===== config.mk =====
export PLATFORM = ihp-sg13g2
export DESIGN_NAME = imm_extend_stage_flat
export DESIGN_NICKNAME = d
export VERILOG_FILES = /design/src/rtl/imm_extend_if.sv /design/src/rtl/imm_extend_stage.sv /design/src/flat_wrapper.sv
export SDC_FILE = /design/constraint.sdc
export NUM_CORES = 1
export LEC_CHECK = 0
export BUFFER_PORTS_ARGS = -buffer_cell sg13g2_buf_2
export CAP_MARGIN = 20
export CORE_MARGIN = 24
export CORE_UTILIZATION = 50
export DETAILED_ROUTE_END_ITERATION = 8
export PLACE_DENSITY = 0.78
export SLEW_MARGIN = 20
export SYNTH_ARGS = -nofsm -noshare
export SYNTH_HDL_FRONTEND = slang
export SYNTH_SLANG_ARGS = --single-unit

===== constraint.sdc =====
create_clock -name clk -period 1.11 [get_ports clk]
set_clock_uncertainty 0.15 [all_clocks]
set_input_delay 0.111 -clock clk [delete_from_list [all_inputs] [get_ports clk]]
set_output_delay 0.111 -clock clk [all_outputs]
set_load 0.005 [all_outputs]

===== src/rtl/imm_extend_if.sv =====
// Handshake bundle for imm_extend_stage: upstream valid/ready + immediate/mode,
// downstream valid/ready + extended immediate/error. slave = stage side.
interface imm_extend_if #(
  parameter int IN_W  = 16,
  parameter int OUT_W = 32
);
  logic             in_valid;
  logic             in_ready;
  logic [IN_W-1:0]  imm_i;
  logic [1:0]       mode_i;
  logic             out_valid;
  logic             out_ready;
  logic [OUT_W-1:0] imm_o;
  logic             err_o;

  modport slave (
    input  in_valid, imm_i, mode_i, out_ready,
    output in_ready, out_valid, imm_o, err_o
  );

  modport master (
    output in_valid, imm_i, mode_i, out_ready,
    input  in_ready, out_valid, imm_o, err_o
  );
endinterface


===== src/rtl/imm_extend_stage.sv =====
// Registered immediate extension (sign/zero/LUI) with a 2-entry skid buffer.
// Ports: clk, rst_n (async low), bus (imm_extend_if.slave). Macro: IMM_EXT_LUI_EN.
module imm_extend_stage #(
  parameter int IN_W  = 16,
  parameter int OUT_W = 32
) (
  input  logic         clk,
  input  logic         rst_n,
  imm_extend_if.slave  bus
);

  // state bits are {out_valid, skid_full}
  typedef enum logic [1:0] {
    EMPTY = 2'b00,
    ONE   = 2'b10,
    FULL  = 2'b11
  } state_t;

  state_t           state;
  logic [OUT_W-1:0] out_q;
  logic [OUT_W-1:0] skid_q;
  logic             out_err_q;
  logic             skid_err_q;
  logic [OUT_W-1:0] ext;
  logic             ext_err;
  logic [IN_W-1:0]  imm;
  logic             in_xfer;
  logic             out_xfer;

`ifdef IMM_EXT_LUI_EN
  localparam int PAD = OUT_W - IN_W;
`endif

  assign imm           = bus.imm_i;
  assign bus.in_ready  = ~state[0];
  assign bus.out_valid = state[1];
  assign bus.imm_o     = out_q;
  assign bus.err_o     = out_err_q;

  assign in_xfer  = bus.in_valid & ~state[0];
  assign out_xfer = state[1] & bus.out_ready;

  always_comb begin
    ext     = '0;
    ext_err = 1'b0;
    unique case (1'b1)
      (bus.mode_i == 2'b00): ext = OUT_W'($signed(imm));
      (bus.mode_i == 2'b01): ext = OUT_W'(imm);
`ifdef IMM_EXT_LUI_EN
      (bus.mode_i == 2'b10): ext = OUT_W'(imm) << PAD;
`endif
      default:               ext_err = 1'b1;
    endcase
  end

  always_ff @(posedge clk or negedge rst_n) begin
    if (!rst_n) begin
      state      <= EMPTY;
      out_q      <= '0;
      out_err_q  <= 1'b0;
      skid_q     <= '0;
      skid_err_q <= 1'b0;
    end else begin
      unique case (state)
        EMPTY: begin
          if (in_xfer) begin
            out_q     <= ext;
            out_err_q <= ext_err;
            state     <= ONE;
          end
        end
        ONE: begin
          if (in_xfer && out_xfer) begin
            out_q     <= ext;
            out_err_q <= ext_err;
          end else if (out_xfer) begin
            state <= EMPTY;
          end else if (in_xfer) begin
            skid_q     <= ext;
            skid_err_q <= ext_err;
            state      <= FULL;
          end
        end
        FULL: begin
          if (out_xfer) begin
            out_q     <= skid_q;
            out_err_q <= skid_err_q;
            state     <= ONE;
          end
        end
        default: state <= EMPTY;
      endcase
    end
  end

endmodule

===== src/flat_wrapper.sv =====
// flat-port wrapper written by rule: the top's interface ports become plain ports
module imm_extend_stage_flat 
#(
  parameter int IN_W  = 16,
  parameter int OUT_W = 32
)
  (clk, rst_n, bus_in_valid, bus_imm_i, bus_mode_i, bus_out_ready, bus_in_ready, bus_out_valid, bus_imm_o, bus_err_o);
  imm_extend_if #(.IN_W(IN_W), .OUT_W(OUT_W)) bus_i ();
  input  logic clk;
  input  logic rst_n;
  input wire logic [$bits(bus_i.in_valid)-1:0] bus_in_valid;
  input wire logic [$bits(bus_i.imm_i)-1:0] bus_imm_i;
  input wire logic [$bits(bus_i.mode_i)-1:0] bus_mode_i;
  input wire logic [$bits(bus_i.out_ready)-1:0] bus_out_ready;
  output wire logic [$bits(bus_i.in_ready)-1:0] bus_in_ready;
  output wire logic [$bits(bus_i.out_valid)-1:0] bus_out_valid;
  output wire logic [$bits(bus_i.imm_o)-1:0] bus_imm_o;
  output wire logic [$bits(bus_i.err_o)-1:0] bus_err_o;
  assign bus_i.in_valid = bus_in_valid;
  assign bus_i.imm_i = bus_imm_i;
  assign bus_i.mode_i = bus_mode_i;
  assign bus_i.out_ready = bus_out_ready;
  assign bus_in_ready = bus_i.in_ready;
  assign bus_out_valid = bus_i.out_valid;
  assign bus_imm_o = bus_i.imm_o;
  assign bus_err_o = bus_i.err_o;
  imm_extend_stage #(.IN_W(IN_W), .OUT_W(OUT_W)) u_core (.clk(clk), .rst_n(rst_n), .bus(bus_i));
endmodule

Word level (Yosys, flattened, before mapping). Cells that the tools add are included.

Register bits after elaboration: 68. Logic and storage cells: 42. Output and inout port bits: 35.

Muxes and demuxes: 16. Equal/unequal tests: 8. Reductions and logical operators: 8. Bitwise operators: 5.

Operator list (number): $mux 32 (3); $pmux 32 s3 (1); $pmux 32 s2 (1); $reduce_and 4->1 (3); $mux 2 (5); $ne 2x1->1 const B (3); $pmux 2 s3 (1); $eq 2x2->1 const B (2); $logic_not 2->1 (2); $mux 1 (4); $ne 3x1->1 const B (1); $not 1->1 (3); $pmux 1 s3 (1); $reduce_bool 3->1 (1); $and 1x1->1 (2); $eq 2x1->1 const B (1); $ne 2x2->1 const B (1); $reduce_or 2->1 (1); $logic_and 1x1->1 (1).

Logic depth before layout (Yosys ltp). Gate-level depths: netlist of the first run.

Depth after elaboration: 6. Mapped depth: 5. Depth with buffers taken out: 3.

Least setup slack after synthesis of the first run. Ideal clock, no wire load.

Kind: flip-flop to flip-flop. From: reg u_core.state[0]. To: reg u_core.out_q[10] (netlist: u_core.bus.imm_o[10]). Clock period less this slack: 1.022 ns. Arrival time: 0.750 ns. Library setup time: 0.122 ns. Path slack: 0.088 ns. Cell stages (with the launch flop): 6. Path through: dfrbpq_1 mux2_1 nand2_2 buf_8 buf_16 mux2_1.

Word-level cells in the longest chain between the ends: 5. Elaborated cells between the ends (all ways): 12. Those cells by class: 5 x eq/ne; 1 x mux; 2 x bitwise; 4 x reduce/logical.

Ends and longest elaborated chain: from (decl) (line imm_extend_stage.sv:19) `state_t state;`; from (signal assigned) (line imm_extend_stage.sv:58) `state <= EMPTY;`; from (signal assigned) (line imm_extend_stage.sv:69) `state <= ONE;`; from (signal assigned) (line imm_extend_stage.sv:77) `state <= EMPTY;`; $not 1->1 (line imm_extend_stage.sv:40) `assign in_xfer = bus.in_valid & ~state[0];`; $and 1x1->1 (line imm_extend_stage.sv:40); $logic_and 1x1->1 (line imm_extend_stage.sv:73) `if (in_xfer && out_xfer) begin`; $ne 2x1->1 (no source line); $reduce_and 4->1 (no source line); to (signal assigned) (line imm_extend_stage.sv:67) `out_q <= ext;`; to (signal assigned) (line imm_extend_stage.sv:74) `out_q <= ext;`; to (signal assigned) (line imm_extend_stage.sv:86) `out_q <= skid_q;`; to (decl) (line imm_extend_stage.sv:20) `logic [OUT_W-1:0] out_q;`.

Parallel ways exist; a longest one is shown, timed or not. A chain may end at the register's enable or synchronous reset.

Worst setup path in the final report of the first run.
From: in bus_in_valid. To: reg u_core.state[0].

Word-level cells in the longest chain between the ends: 4. Elaborated cells between the ends (all ways): 6. Those cells by class: 3 x eq/ne; 1 x bitwise; 2 x reduce/logical.

Ends and longest elaborated chain: from (decl) (line flat_wrapper.sv:11) `input wire logic [$bits(bus_i.in_valid)-1:0] bus_in_valid;`; $and 1x1->1 * (line imm_extend_stage.sv:40); $logic_and 1x1->1 (line imm_extend_stage.sv:73); $ne 2x2->1 (no source line); $reduce_and 4->1 (no source line) *; to (signal assigned) (line imm_extend_stage.sv:69); to (signal assigned) (line imm_extend_stage.sv:77); to (signal assigned) (line imm_extend_stage.sv:81) `state <= FULL;`.

Mark *: on every way between the ends. The rest lies on a longest branch, timed or not.

==> results of run 1 <==
[repair_timing]
action / 4_1_cts / 5_1_grt
hold buffers: 6 / 4
cloned: 0 / 0
gates resized for setup: 1 / 4
pin swaps: 2 / 1
setup endpoints to repair: 8 / 30
endpoints found under the hold margin: 8 / 4
setup buffers: 4 / 0
[stage by stage]
| stage | setup TNS [ns] | hold WS (ns) | worst slack, ns | util (%) | instance area, um2 |
|---|---|---|---|---|---|
| floorplan | 0 | 0.0580 | 0.0884 | - | 3460 |
| global placement | 0 | 0.155 | 0.0373 | 58.7 | 3870 |
| detailed placement | -0.194 | 0.159 | -0.0322 | 58.7 | 3870 |
| CTS | 0 | -0.0237 | 0.00997 | 62.8 | 4140 |
| global route | -0.0133 | 0.000976 | -0.0133 | 64.0 | 4220 |
| finish | 0 | -0.0152 | 0.0365 | 64.0 | 4220 |
[sequential cells by signal, summed over array words and instances (netlist names)]
register	cells
u_core.bus.err_o	1
u_core.bus.imm_o	17
u_core.skid_err_q	1
u_core.skid_q	17
u_core.state	2
[critical path, cell delays in order]
cell	delay, ns
buf_2	0.06
dlygate4sd3_1	0.37
inv_1	0.04
a21oi_1	0.06
dlygate4sd3_1	0.39
[power groups by stage]
| stage | clock, mW | combinational [mW] | sequential, mW |
|---|---|---|---|
| after CTS | 0.622 | 0.702 | 2.33 |
| after global placement | 0 | 0.668 | 2.34 |
| after floorplan | 0 | 0.416 | 2.33 |
| after detailed placement | 0 | 0.682 | 2.35 |
| after global routing | 0.679 | 0.761 | 2.35 |
| final | 0.610 | 0.700 | 2.33 |
[kinds of logic after synthesis]
logic type,after synthesis,share of synthesized area [%]
buffers and inverters,27,9.55
flip-flops,38,53.8
multiplexers,53,28.2
AND/OR/NAND/NOR,26,7.29
AO/OA/AOI/OAI,4,1.10
[layout make-up]
cell class / count / area share, %
Sequential cell: 38 / 44.2
Multi-Input combinational cell: 83 / 30.0
Timing Repair Buffer: 87 / 21.9
Clock buffer: 9 / 3.10
Inverter: 4 / 0.516
Clock inverter: 2 / 0.258
[layout by cell type (no fill, tap or decap)]
master	count
nand2_2	2
buf_4	11
nor2_2	1
a22oi_1	1
dfrbpq_2	2
o21ai_1	1
nand2_1	1
dfrbpq_1	36
buf_8	5
nand2b_1	1
nand2b_2	1
a21oi_1	2
mux2_1	45
buf_1	11
mux2_2	8
dlygate4sd3_1	10
nand3b_1	2
nor2b_1	18
inv_1	6
buf_2	59
[layer usage]
layer	share of wire, %	track usage, %	vias to the layer above
Metal4	0.80	0	0
Metal2	55	13.2	560
Metal1	-	-	669
Metal5	0	0	-
Metal3	44	8.32	6
[worst paths after layout]
kind / end / slack (ns)
max in group asynchronous: u_core.bus.imm_o[8] / 0.18
setup reg to reg: u_core.state[0] / 0.05
hold / removal: u_core.bus.imm_o[30] / -0.02
hold reg to reg: u_core.skid_q[6] / 0.17
setup / recovery: u_core.state[0] / 0.04
min in group asynchronous: u_core.skid_q[1] / 0.31
==> results.sh, run 1 <==
export IMPL_total_power_mw=3.64
export IMPL_wl_metal2_mm=3.59
export IMPL_synth_top_area_share_pct=53.8
export IMPL_multiInputGateArea_mm2=0.00127
export IMPL_worstPathArrival_ns=1.03
export IMPL_ant_nets=0
export IMPL_drv_fanout=0
export IMPL_cp_start_kind="input port"
export IMPL_p_per_area_mw_per_mm2=862
export IMPL_cts_tree="built"
export IMPL_synth_fp_nets=170
export IMPL_synth_area_leader_cell="dfrbpq_1"
export IMPL_startpoint="bus_in_valid"
export IMPL_ys_ff_latch=38
export IMPL_vdd_drop_max_uv=13100
export IMPL_grt_pass1_wl_mm=9.77
export IMPL_critPathMaxFanout=3
export IMPL_nWellTaps=0
export IMPL_wl_per_cell_um=29.2
export IMPL_h_tree_depth=3
export IMPL_drc=0
export IMPL_die_w_um=131
export IMPL_cts_buffers=9
export IMPL_wl_mm=6.50
export IMPL_synth_cell_area_mm2=0.00346
export IMPL_row_count=21
export IMPL_synth_area_leaders="dfrbpq_1, mux2_1, nor2b_1"
export IMPL_synthCells=148
export IMPL_clkPwrFrac_pct=16.7
export IMPL_ys_warn_count=1
export IMPL_drt_first_pass_iters=4
export IMPL_syn_to_final_growth_pct=22.0
export IMPL_setup_viol=0
export IMPL_synth_ff_type="dfrbpq_1"
export IMPL_die_area_mm2=0.0172
export IMPL_min_period_ns=1.07
export IMPL_vias_per_cell=5.54
export IMPL_switching_share_pct=18.1
export IMPL_yosysMostFrequentCell="mux2_1"
export IMPL_slew_violations=0
export IMPL_internal_power_mw=2.98
export IMPL_maxCapViolCount=0
export IMPL_min_from="bus_out_ready"
export IMPL_power_leakage_nw=184
export IMPL_nFillCells=307
export IMPL_dp_cells=198
export IMPL_cts_buffer_depth=2
export IMPL_outcome="finished with violations"
export IMPL_start_util_pct=52.5
export IMPL_core_mm2=0.00659
export IMPL_reg2reg_from="u_core.state[1]"
export IMPL_tightest_slew_ns=0.235
export IMPL_grtUsageTotal_pct=5.25
export IMPL_final_nets=245
export IMPL_grt_max_degree=9
export IMPL_drtIter0Drc=63
export IMPL_clkTransAtPathRegs_ns=0.04
export IMPL_syn_area_per_cell_um2=23.4
export IMPL_cts_root_buffer="buf_4"
export IMPL_antenna_found_initial=0
export IMPL_seqPwrFrac_pct=64.0
export IMPL_fin_crit_sh_pct=96.7
export IMPL_antenna_cells=0
export IMPL_netlist_cell_type_count=19
export IMPL_whs_ns=-0.0152
export IMPL_io_pins=57
export IMPL_hp_class="input port to register"
export IMPL_grt_pass1_vias=1413
export IMPL_hold_depth=4
export IMPL_grt_overflow=0
export IMPL_rr_worst_depth=3
export IMPL_final_hold_viol_count=1
export IMPL_hpwlAfterDp_mm=5.14
export IMPL_gp_congestion=0.530
export IMPL_clkLatencyLatePin_ns=0.23
export IMPL_slew_headroom_pct=90.6
export IMPL_cp_required_ns=1.07
export IMPL_ys_seq_area_share_pct=53.8
export IMPL_register_area_mm2=0.00187
export IMPL_dr_wl_metal3_mm=2.87
export IMPL_p_comb_share_pct=19.2
export IMPL_layout_drive_gt1_share_pct=39.9
export IMPL_finalNonFillerCells=223
export IMPL_fp_dieH_um=131
export IMPL_dr_wl_metal4_um=52
export IMPL_io_buffer_count=56
export IMPL_power_switching_mw=0.659
export IMPL_synth_commonest_cells="mux2_1, dfrbpq_1, nor2b_1"
export IMPL_path_class="input port to register"
export IMPL_failed_checks="negative hold slack"
export IMPL_end_kind="register"
export IMPL_max_freq_mhz=932
export IMPL_cts_sinks=38
export IMPL_vias=1235
(Power assumes the default switching activity.)
==> inputs of run 2 (changes only) <==
- ABC_AREA: not set -> 1
==> results.sh, run 2 <==
export IMPL_grt_max_degree=9
export IMPL_grtUsageTotal_pct=5.76
export IMPL_vias=1728
export IMPL_max_freq_mhz=945
export IMPL_cp_start_kind="register"
export IMPL_grt_pass1_wl_mm=11.2
export IMPL_synth_ff_type="dfrbpq_1"
export IMPL_clkTransAtPathRegs_ns=0.04
export IMPL_failed_checks="negative hold slack"
export IMPL_layout_common_cells="nand2_1, buf_2, dfrbpq_1, inv_1, o21ai_1"
export IMPL_netlist_cell_type_count=17
export IMPL_slew_headroom_pct=90.8
export IMPL_synth_area_leader_cell="dfrbpq_1"
export IMPL_power_leakage_nw=165
export IMPL_yosysMostFrequentCell="nand2_1"
export IMPL_placed_area_mm2=0.00400
export IMPL_synth_commonest_cells="nand2_1, dfrbpq_1, inv_1"
export IMPL_fp_dieH_um=132
export IMPL_wl_per_cell_um=21.5
export IMPL_ys_warn_count=1
export IMPL_fin_crit_sh_pct=95.3
export IMPL_synthCells=246
export IMPL_start_util_pct=53.0
export IMPL_maxCapViolCount=0
export IMPL_row_count=21
export IMPL_die_area_mm2=0.0174
export IMPL_synth_area_leaders="dfrbpq_1, nand2_1, o21ai_1"
export IMPL_rsz0062_at_grt="true"
export IMPL_final_hold_viol_count=2
export IMPL_register_area_mm2=0.00187
export IMPL_synth_fp_nets=268
export IMPL_antenna_cells=0
export IMPL_io_pins=57
export IMPL_h_tree_depth=3
export IMPL_core_mm2=0.00667
export IMPL_ys_ff_latch=38
export IMPL_outcome="finished with violations"
export IMPL_vdd_drop_max_uv=11800
export IMPL_grt_overflow=0
export IMPL_p_per_area_mw_per_mm2=793
export IMPL_cts_buffer_depth=2
export IMPL_hpwlAfterDp_mm=5.32
export IMPL_end_kind="register"
export IMPL_path_class="register to register"
export IMPL_cts_tree="built"
export IMPL_hold_buffers=20
export IMPL_dp_cells=302
export IMPL_nFillCells=335
export IMPL_vias_per_cell=5.17
export IMPL_tightest_slew_ns=0.230
export IMPL_drt_first_pass_iters=4
export IMPL_final_nets=356
export IMPL_gp_congestion=0.580
export IMPL_syn_to_final_growth_pct=28.1
export IMPL_antenna_found_initial=0
export IMPL_setup_viol=0
export IMPL_critPathMaxFanout=7
export IMPL_whs_ns=-0.0165
export IMPL_cts_sinks=38
export IMPL_clkLatencyLatePin_ns=0.22
export IMPL_grt_pass1_vias=1822
export IMPL_final_area_mm2=0.00452
export IMPL_synth_top_area_share_pct=52.7
export IMPL_wl_mm=7.17
export IMPL_synth_cell_area_mm2=0.00353
export IMPL_syn_area_per_cell_um2=14.4
export IMPL_nWellTaps=0
export IMPL_cts_buffers=9
export IMPL_ys_seq_area_share_pct=52.7
export IMPL_multiInputGateArea_mm2=0.00121
export IMPL_finalNonFillerCells=334
export IMPL_die_w_um=132
export IMPL_ant_nets=0
export IMPL_worstPathArrival_ns=1.02
export IMPL_slew_violations=0
export IMPL_cp_required_ns=1.07
export IMPL_final_common_cell="nand2_1"
export IMPL_hp_class="input port to register"
export IMPL_drtIter0Drc=100
export IMPL_drc=0
export IMPL_drv_fanout=0
export IMPL_cts_root_buffer="buf_4"
export IMPL_layout_drive_gt1_share_pct=28.4
export IMPL_min_period_ns=1.06
export IMPL_io_buffer_count=56
-- run 2: changes by cell type in the layout (fill, tap and decap cells not counted), sizes merged, moves of 18 or more --
cell and delta:
nand2 +85, inv +28, nor2b -18, mux2 -53, nor2 +21, o21ai +26
-- run 2: area by class of cell --
class                           count  share of cell area, %
Clock inverter                      2                  0.241
Clock buffer                        9                   2.89
Multi-Input combinational cell    151                   26.8
Sequential cell                    38                   41.2
Inverter                           32                   4.17
Timing Repair Buffer              102                   24.7
-- run 2: worst max-delay path: stages, from the launching register on --
cell,delay [ns]
dfrbpq_2,0.21
nand2_2,0.07
buf_2,0.11
buf_1,0.14
nor2_1,0.12
a21oi_1,0.06
nand2_1,0.05
nand2_1,0.04
-- run 2: stage by stage --
stage	setup TNS (ns)	worst slack (ns)	utilization, %	total power [mW]
2_1_floorplan	0	0.109	-	2.67
3_3_place_gp	0	0.0714	59.9	2.93
3_5_place_dp	0	0.0281	59.9	2.95
4_1_cts	0	0.0151	66.9	3.59
5_1_grt	-0.0468	-0.0261	67.8	3.77
6_report	0	0.0522	67.8	3.59
-- run 2: cells by family after synthesis --
group                  share of synthesized area [%]
AO/OA/AOI/OAI                                   9.25
flip-flops                                      52.7
AND/OR/NAND/NOR                                 24.6
buffers and inverters                           13.5
-- run 2: metal layers --
| layer | share of wire, % | wire length, um | up-vias | GRT usage (%) |
|---|---|---|---|---|
| Metal1 | - | - | 939 | - |
| Metal2 | 52 | 3710 | 761 | 13.8 |
| Metal3 | 46 | 3300 | 28 | 9.60 |
| Metal4 | 2.2 | 159 | 0 | 0.0789 |
| Metal5 | 0 | 0 | - | 0 |
-- run 2: timing repair --
action,CTS,global route
endpoints found under the setup margin,0,36
setup buffers,0,2
gates resized for setup,0,14
hold endpoints to repair,19,1
-- run 2: path summary, 6_finish.rpt --
path / from / to / slack, ns / cells after the start
worst min-delay path: bus_out_ready / u_core.state[0] / -0.02 / 3
max in group asynchronous: rst_n / u_core.bus.imm_o[3] / 0.15 / 3
worst min register to register: u_core.bus.imm_o[2] / u_core.bus.imm_o[2] / 0.14 / 2
min in group asynchronous: rst_n / u_core.skid_q[11] / 0.36 / 2
worst max register to register: u_core.state[1] / u_core.bus.imm_o[1] / 0.05 / 7
worst max-delay path: u_core.state[1] / u_core.bus.imm_o[1] / 0.05 / 7
-- run 2: power breakdown --
group          total [mW]  switching, mW  internal (mW)
logic               0.667          0.336          0.331
clock network       0.593          0.291          0.302
registers            2.32         0.0831           2.24
==> inputs of run 3 (changes only) <==
- ABC_AREA: 1 -> not set
- SKIP_CTS_REPAIR_TIMING: not set -> 1
==> results.sh, run 3 (synthesis results as in run 1) <==
export IMPL_outcome="finished with violations"
export IMPL_failed_checks="negative hold slack"
export IMPL_drtIter0Drc=49
export IMPL_row_count=21
export IMPL_grt_busiest_layer="Metal2"
export IMPL_min_period_ns=1.08
export IMPL_maxCapViolCount=0
export IMPL_antenna_found_initial=0
export IMPL_grt_pass1_vias=1378
export IMPL_grt_use_metal2_pct=13.1
export IMPL_slew_violations=0
export IMPL_cp_start_kind="input port"
export IMPL_path_class="input port to register"
export IMPL_layout_drive_gt1_share_pct=40.7
export IMPL_syn_to_final_growth_pct=22.0
export IMPL_cp_required_ns=1.07
export IMPL_grt_pass1_wl_mm=9.62
export IMPL_nWellTaps=0
export IMPL_vdd_drop_max_uv=6070
export IMPL_clkTransAtPathRegs_ns=0.04
export IMPL_hp_class="input port to register"
export IMPL_whs_ns=-0.0126
export IMPL_grtUsageTotal_pct=5.18
export IMPL_dr_wl_metal4_um=38
export IMPL_cts_sinks=38
export IMPL_vias_per_cell=5.69
export IMPL_slew_headroom_pct=90.6
export IMPL_critPathMaxFanout=3
export IMPL_start_util_pct=52.5
export IMPL_wl_per_cell_um=29.8
export IMPL_h_tree_depth=3
export IMPL_cts_root_buffer="buf_4"
export IMPL_core_mm2=0.00659
export IMPL_die_w_um=131
export IMPL_grt_use_metal4_pct=0
export IMPL_die_area_mm2=0.0172
export IMPL_cts_tree="built"
export IMPL_placed_area_mm2=0.00387
export IMPL_clkLatencyLatePin_ns=0.22
export IMPL_antenna_cells=0
export IMPL_final_hold_viol_count=1
export IMPL_grt_metal3_usage_pct=8.20
export IMPL_dr_wl_metal3_mm=2.91
export IMPL_layout_common_cells="buf_2, mux2_1, dfrbpq_1, nor2b_1"
export IMPL_grt_overflow=0
export IMPL_wl_mm=6.58
export IMPL_grt_max_degree=9
export IMPL_drv_fanout=0
export IMPL_max_freq_mhz=927
export IMPL_cts_buffers=9
export IMPL_nFillCells=309
export IMPL_wl_metal2_mm=3.63
export IMPL_io_pins=57
export IMPL_p_per_area_mw_per_mm2=863
export IMPL_dp_cells=198
export IMPL_io_buffer_count=56
export IMPL_drt_first_pass_iters=4
export IMPL_finalNonFillerCells=221
export IMPL_setup_viol=0
export IMPL_final_nets=243
export IMPL_gp_congestion=0.530
export IMPL_ant_nets=0
export IMPL_drc=0
export IMPL_hpwlAfterDp_mm=5.14
export IMPL_worstPathArrival_ns=1.04
export IMPL_vias=1257
export IMPL_tightest_slew_ns=0.235
export IMPL_fp_dieH_um=131
export IMPL_power_leakage_nw=183
export IMPL_final_area_mm2=0.00422
export IMPL_end_kind="register"
export IMPL_cts_buffer_depth=2
export IMPL_final_common_cell="buf_2"
export IMPL_fin_crit_sh_pct=97.2
## run 3: cell count changes in the layout (fill, tap and decap cells not counted), sizes merged, moves of 9 or more
cell | before | now
nor2b | 0 | 18
buf | 92 | 83
inv | 34 | 6
o21ai | 27 | 1
nor2 | 22 | 1
nand2 | 88 | 3
mux2 | 0 | 53
## run 3: power by group
part | total (mW) | internal, mW | switching, mW
sequential | 2.33 | 2.23 | 0.104
combinational | 0.701 | 0.453 | 0.248
clock | 0.611 | 0.302 | 0.308
total | 3.64 | 2.98 | 0.661
## run 3: per-layer routing
metal,share of wire [%],up-vias
Metal4,0.58,0
Metal1,-,664
Metal3,44,8
Metal2,55,585
Metal5,0,-
## run 3: final timing paths
kind | end | cells after the start | slack, ns | startpoint
max | u_core.state[0] | 5 | 0.03 | bus_in_valid
min | u_core.bus.imm_o[30] | 4 | -0.01 | bus_out_ready
max reg2reg | u_core.state[1] | 3 | 0.05 | u_core.state[0]
min reg2reg | u_core.skid_q[6] | 1 | 0.17 | u_core.skid_q[6]
max in group asynchronous | u_core.bus.imm_o[11] | 4 | 0.18 | rst_n
min in group asynchronous | u_core.skid_q[1] | 2 | 0.31 | rst_n
## run 3: worst max-delay path, stage by stage
cell           delay [ns]
buf_2                0.07
dlygate4sd3_1        0.38
inv_1                0.04
a21oi_1              0.06
dlygate4sd3_1        0.38
## run 3: final cells by class
cell class | instances | area, um2 | area share, %
clock buffers | 9 | 131 | 3.10
clock inverters | 2 | 10.9 | 0.258
inverters | 4 | 21.8 | 0.516
multi-input cells | 83 | 1270 | 30.1
flip-flops and latches | 38 | 1870 | 44.2
repair buffers | 85 | 920 | 21.8
## run 3: metrics by stage
stage	util (%)	worst slack (ns)	setup TNS, ns	power (mW)	hold slack [ns]
4_1_cts	60.8	-0.0458	-0.271	3.64	-0.0762
3_3_place_gp	58.7	0.0373	0	3.01	0.155
6_report	64.0	0.0316	0	3.64	-0.0126
5_1_grt	64.0	-0.000529	-0.000529	3.80	0.000976
3_5_place_dp	58.7	-0.0322	-0.194	3.03	0.159
2_1_floorplan	-	0.0884	0	2.75	0.0580
